--- src/rtl/freq_pkg.sv ---
// Shared constants for the frequency-measurement blocks: FSM encoding and
// default counter sizing reused by the divider benches.
package freq_pkg;

    localparam int unsigned DEF_CNT_W   = 8;
    localparam int unsigned DEF_TIMEOUT = 255;
    localparam int unsigned RUN_W       = 4;

    typedef enum logic {
        ST_IDLE = 1'b0,
        ST_MEAS = 1'b1
    } state_t;

endpackage

--- src/rtl/freq_meter_edge_det.sv ---
// Rising-edge detector on an already-synchronous input. The history register
// resets high so a level held across reset does not look like an edge.
module edge_det (
    input  logic clk,
    input  logic rst,
    input  logic sig_in,
    output logic rise_c
);

    logic s_q;

    always_ff @(posedge clk) begin
        if (rst) s_q <= 1'b1;
        else     s_q <= sig_in;
    end

    assign rise_c = sig_in & ~s_q;

endmodule

--- src/rtl/freq_meter.sv ---
// Period / high-time meter for a slow clk-synchronous strobe, with lock
// detection over consecutive equal periods and a loss-of-signal timeout.
module freq_meter
    import freq_pkg::*;
#(
    parameter int unsigned CNT_W   = DEF_CNT_W,
    parameter int unsigned LOCK_N  = 4,
    parameter int unsigned TIMEOUT = DEF_TIMEOUT
) (
    input  logic             clk,
    input  logic             rst,
    input  logic             sig_in,
    output logic [CNT_W-1:0] period,
    output logic [CNT_W-1:0] high_time,
    output logic             valid,
    output logic             locked,
    output logic             timeout
);

    state_t           state_q, state_d;
    logic [CNT_W-1:0] cnt_q, cnt_d;
    logic [CNT_W-1:0] hcnt_q, hcnt_d;
    logic [RUN_W-1:0] run_q, run_d;
    logic [CNT_W-1:0] period_d, high_time_d;
    logic             valid_d, locked_d, timeout_d;
    logic             rise_c;

    edge_det u_edge_det (
        .clk    (clk),
        .rst    (rst),
        .sig_in (sig_in),
        .rise_c (rise_c)
    );

    always_ff @(posedge clk) begin
        if (rst) begin
            state_q   <= ST_IDLE;
            cnt_q     <= '0;
            hcnt_q    <= '0;
            run_q     <= '0;
            period    <= '0;
            high_time <= '0;
            valid     <= 1'b0;
            locked    <= 1'b0;
            timeout   <= 1'b0;
        end else begin
            state_q   <= state_d;
            cnt_q     <= cnt_d;
            hcnt_q    <= hcnt_d;
            run_q     <= run_d;
            period    <= period_d;
            high_time <= high_time_d;
            valid     <= valid_d;
            locked    <= locked_d;
            timeout   <= timeout_d;
        end
    end

    // A rise always closes the current period, even when cnt has just reached
    // TIMEOUT; run_q == 0 marks the first measurement after IDLE.
    always_comb begin
        state_d     = state_q;
        cnt_d       = cnt_q;
        hcnt_d      = hcnt_q;
        run_d       = run_q;
        period_d    = period;
        high_time_d = high_time;
        valid_d     = 1'b0;
        locked_d    = locked;
        timeout_d   = timeout;
        case (state_q)
            ST_IDLE: begin
                if (rise_c) begin
                    cnt_d     = CNT_W'(1);
                    hcnt_d    = CNT_W'(1);
                    timeout_d = 1'b0;
                    state_d   = ST_MEAS;
                end
            end
            ST_MEAS: begin
                if (rise_c) begin
                    period_d    = cnt_q;
                    high_time_d = hcnt_q;
                    valid_d     = 1'b1;
                    cnt_d       = CNT_W'(1);
                    hcnt_d      = CNT_W'(1);
                    if (run_q == '0 || cnt_q != period)
                        run_d = RUN_W'(1);
                    else if (run_q < RUN_W'(LOCK_N))
                        run_d = run_q + RUN_W'(1);
                    locked_d = (run_d >= RUN_W'(LOCK_N));
                end else if (cnt_q == CNT_W'(TIMEOUT)) begin
                    state_d   = ST_IDLE;
                    timeout_d = 1'b1;
                    locked_d  = 1'b0;
                    run_d     = '0;
                end else begin
                    cnt_d = cnt_q + CNT_W'(1);
                    if (sig_in) hcnt_d = hcnt_q + CNT_W'(1);
                end
            end
            default: state_d = ST_IDLE;
        endcase
    end

endmodule
--- config.mk ---
export PLATFORM = ihp-sg13g2
export DESIGN_NAME = freq_meter
export DESIGN_NICKNAME = d
export VERILOG_FILES = /design/src/rtl/freq_pkg.sv /design/src/rtl/freq_meter_edge_det.sv /design/src/rtl/freq_meter.sv
export SDC_FILE = /design/constraint.sdc
export NUM_CORES = 1
export LEC_CHECK = 0
export ABC_AREA = 0
export BUFFER_PORTS_ARGS = -buffer_cell sg13g2_buf_1
export CORE_MARGIN = 35
export CORE_UTILIZATION = 60
export CTS_CLUSTER_DIAMETER = 150
export DETAILED_ROUTE_END_ITERATION = 8
export GPL_TIMING_DRIVEN = 0
export PLACE_DENSITY = 0.94
export SLEW_MARGIN = 30
export SYNTH_ARGS = -nofsm -noshare
export SYNTH_HDL_FRONTEND = slang
export SYNTH_SLANG_ARGS = --single-unit
--- constraint.sdc ---
create_clock -name clk -period 2.1 [get_ports clk]
set_clock_uncertainty 0.1 [all_clocks]
set_input_delay 0.315 -clock clk [delete_from_list [all_inputs] [get_ports clk]]
set_output_delay 0.315 -clock clk [all_outputs]
set_load 0.02 [all_outputs]
==> reports/metrics.yaml <==
worst_path_most_repeated_cell: "buf_1"
worstMarginPinSlew_ps: 387.3
syn_to_final_growth_pct: 18.46
p_int_mw: 1.244
tapCellCount: 0
synth_seq_cells: 41
grt_max_degree: 9
cts_tree: "built"
clk_latency_ps: 220
multiInputGateArea_mm2: 0.001568
grt_first_pass_wirelength_mm: 11.04
via_count: 1756
cp-start-kind: "flip-flop"
avgSynthCellArea_um2: 16.47
grt_usage: 0.04386
clk_pin_slew_ps: 50
yosys_warnings: 1
fp.dieW_um: 148.6
synth_top_cell_by_area: "dfrbpq_1"
diodes: 0
ys_types: 29
syn_inst: 225
htree_levels: 3
firstDrtPassIters: 4
core_region_area_mm2: 0.005915
ir_drop_uv: 2604
gp_congestion: 0.4838
p_per_area_mw_per_mm2: 333.8
postCtsSetupRepairBufs: 0
status: "completed"
dp_hpwl_mm: 5.569
wl_per_cell_um: 22.28
final_util: 0.7420
io-pin-count: 22
nets: 310
tns_ps: 0
synth_top_area_frac: 0.5421
ys_seq_area_frac: 0.5421
cp_max_fo: 8
period_share: 0.7273
crit_path_end_kind: "flip-flop"
cts_inserted_buffers: 9
crit_arrival_ps: 1530
p_leak_nw: 116.9
hold_viol: 0
start_util: 0.6264
layout_common_cells: "48 x nand2_1, 41 x dfrbpq_1, 41 x tiehi"
setup_viol: 0
dr.max_layer_used: "Metal4"
ff_latch_area_mm2: 0.002009
postCtsHoldBufs: 0
layout-drive-gt1-share: 0.06090
slowest_delay_ps: 190
die_area_mm2: 0.02208
clkPwrFrac: 0.235
fanout_violations: 0
row_count: 20
drt_iter0_markers: 118
timing.fmax_ghz: 0.6548
drc_errors: 0
power_switching_uw: 220.8
viasPerCell: 5.628
wl_metal3_mm: 3.072
grt_antenna_before_repair: 0
slew_violations: 0
worst-setup-path-type: "reg2reg"
crit_family: "buffers and inverters"
routed_wl_mm: 6.951
path_cells: "buf_8, buf_1, and4_1, a21oi_2, buf_2, buf_1, nand3_1, xor2_1, nor2_1"
drt-metal2-wl_mm: 3.653
layout_commonest_cell: "nand2_1"
critPathBufInv: 4
nFillCells: 260
hold_path.class: "reg2reg"
synth_area_leaders: "dfrbpq_1 54%, nand2_1 9.4%, a21oi_1 6.4%, xor2_1 5.1%, nand3_1 3.9%"
synthesis.area_mm2: 0.003705
slew_headroom: 0.8455
seqPwrFrac: 0.726
cts_resized: 0
max_cap_violations: 0
rsz0062_at_grt: "no"
io_buffers: 21
ant_nets: 0
switching_share: 0.1507
cts_root_buffer: "buf_4"
power.share.combinational: 0.040
cts_buffer_depth: 2
cp.required_ps: 2100
grt_overflow: 0
die_h_um: 148.6
min_period_ps: 1527
crit_slowest_cell: "dfrbpq_1"
grt_pass1_vias: 1726
wl_metal4_um: 226
cts_sinks: 41
worst min-delay path, stage by stage, from the launching register on:
cell      delay [ps]
dfrbpq_1         190
inv_1             40
nor3_1            40
flip-flops by register name, indices dropped and copies added, names as in the netlist, 4 cells and up:
name / cells
cnt_q: 8
hcnt_q: 8
high_time: 8
period: 8
run_q: 4
metrics by stage:
stage / instance area, um2 / cells / hold WS (ps) / setup WS [ps] / power, mW
final: 4389 / 312 / 195.6 / 572.8 / 1.465
after global routing: 4389 / 312 / 209.4 / 484.3 / 1.503
after CTS: 4389 / 312 / 197.8 / 577.5 / 1.471
after detailed placement: 4220 / 296 / 183.0 / 409.1 / 1.132
after global placement: 4148 / 286 / 177.1 / 665.2 / 1.126
after floorplan: 3995 / 265 / 165.3 / 970.1 / 1.115
cell type report:
| type | instances | area share |
|---|---|---|
| clock buffers | 9 | 0.02976 |
| flip-flops and latches | 41 | 0.4576 |
| plain buffers | 9 | 0.02026 |
| clock inverters | 7 | 0.008681 |
| tie cells | 41 | 0.06780 |
| inverters | 6 | 0.007441 |
| repair buffers | 31 | 0.05126 |
| multi-input cells | 168 | 0.3572 |
Yosys cell counts, drive strengths merged:
cell type / count
nand2: 48
dfrbpq: 41
a21oi: 27
nand3: 16
nor2: 15
xor2: 13
o21ai: 10
buf: 9
nand4: 7
inv: 6
and2: 5
nand2b: 5
nor3: 5
nor2b: 4
and4: 3
or2: 3
mux2: 2
nor4: 2
a21o: 1
a22oi: 1
and3: 1
tiehi: 1
final timing paths:
check	startpoint	endpoint	slack, ps	cells past startpoint
hold reg to reg	run_q[3]$_SDFFE_PP0P_	run_q[3]$_SDFFE_PP0P_	200	2
setup / recovery	cnt_q[0]$_SDFFE_PP0P_	cnt_q[2]$_SDFFE_PP0P_	570	9
hold / removal	run_q[3]$_SDFFE_PP0P_	run_q[3]$_SDFFE_PP0P_	200	2
setup reg to reg	cnt_q[0]$_SDFFE_PP0P_	cnt_q[2]$_SDFFE_PP0P_	570	9
metal layers:
layer   up-vias  track usage
Metal2      772       0.1127
Metal3       58      0.06757
Metal4        0            0
Metal1      926            -
Metal5        -            0
power by group through the flow:
stage | sequential [mW] | clock (mW) | combinational [mW]
after detailed placement | 1.08 | 0 | 0.0554
after global placement | 1.08 | 0 | 0.0496
final | 1.06 | 0.344 | 0.0579
after global routing | 1.06 | 0.376 | 0.0640
after floorplan | 1.08 | 0 | 0.0397
after CTS | 1.06 | 0.352 | 0.0557
cell families after synthesis:
family          share of synthesized area
simple gates                       0.2640
flops                              0.5421
compound gates                    0.09842
buf+inv                           0.03281
mux                              0.009794
xor+xnor                          0.05093
other cells                      0.001959
Power figures use the tool's default switching activity.
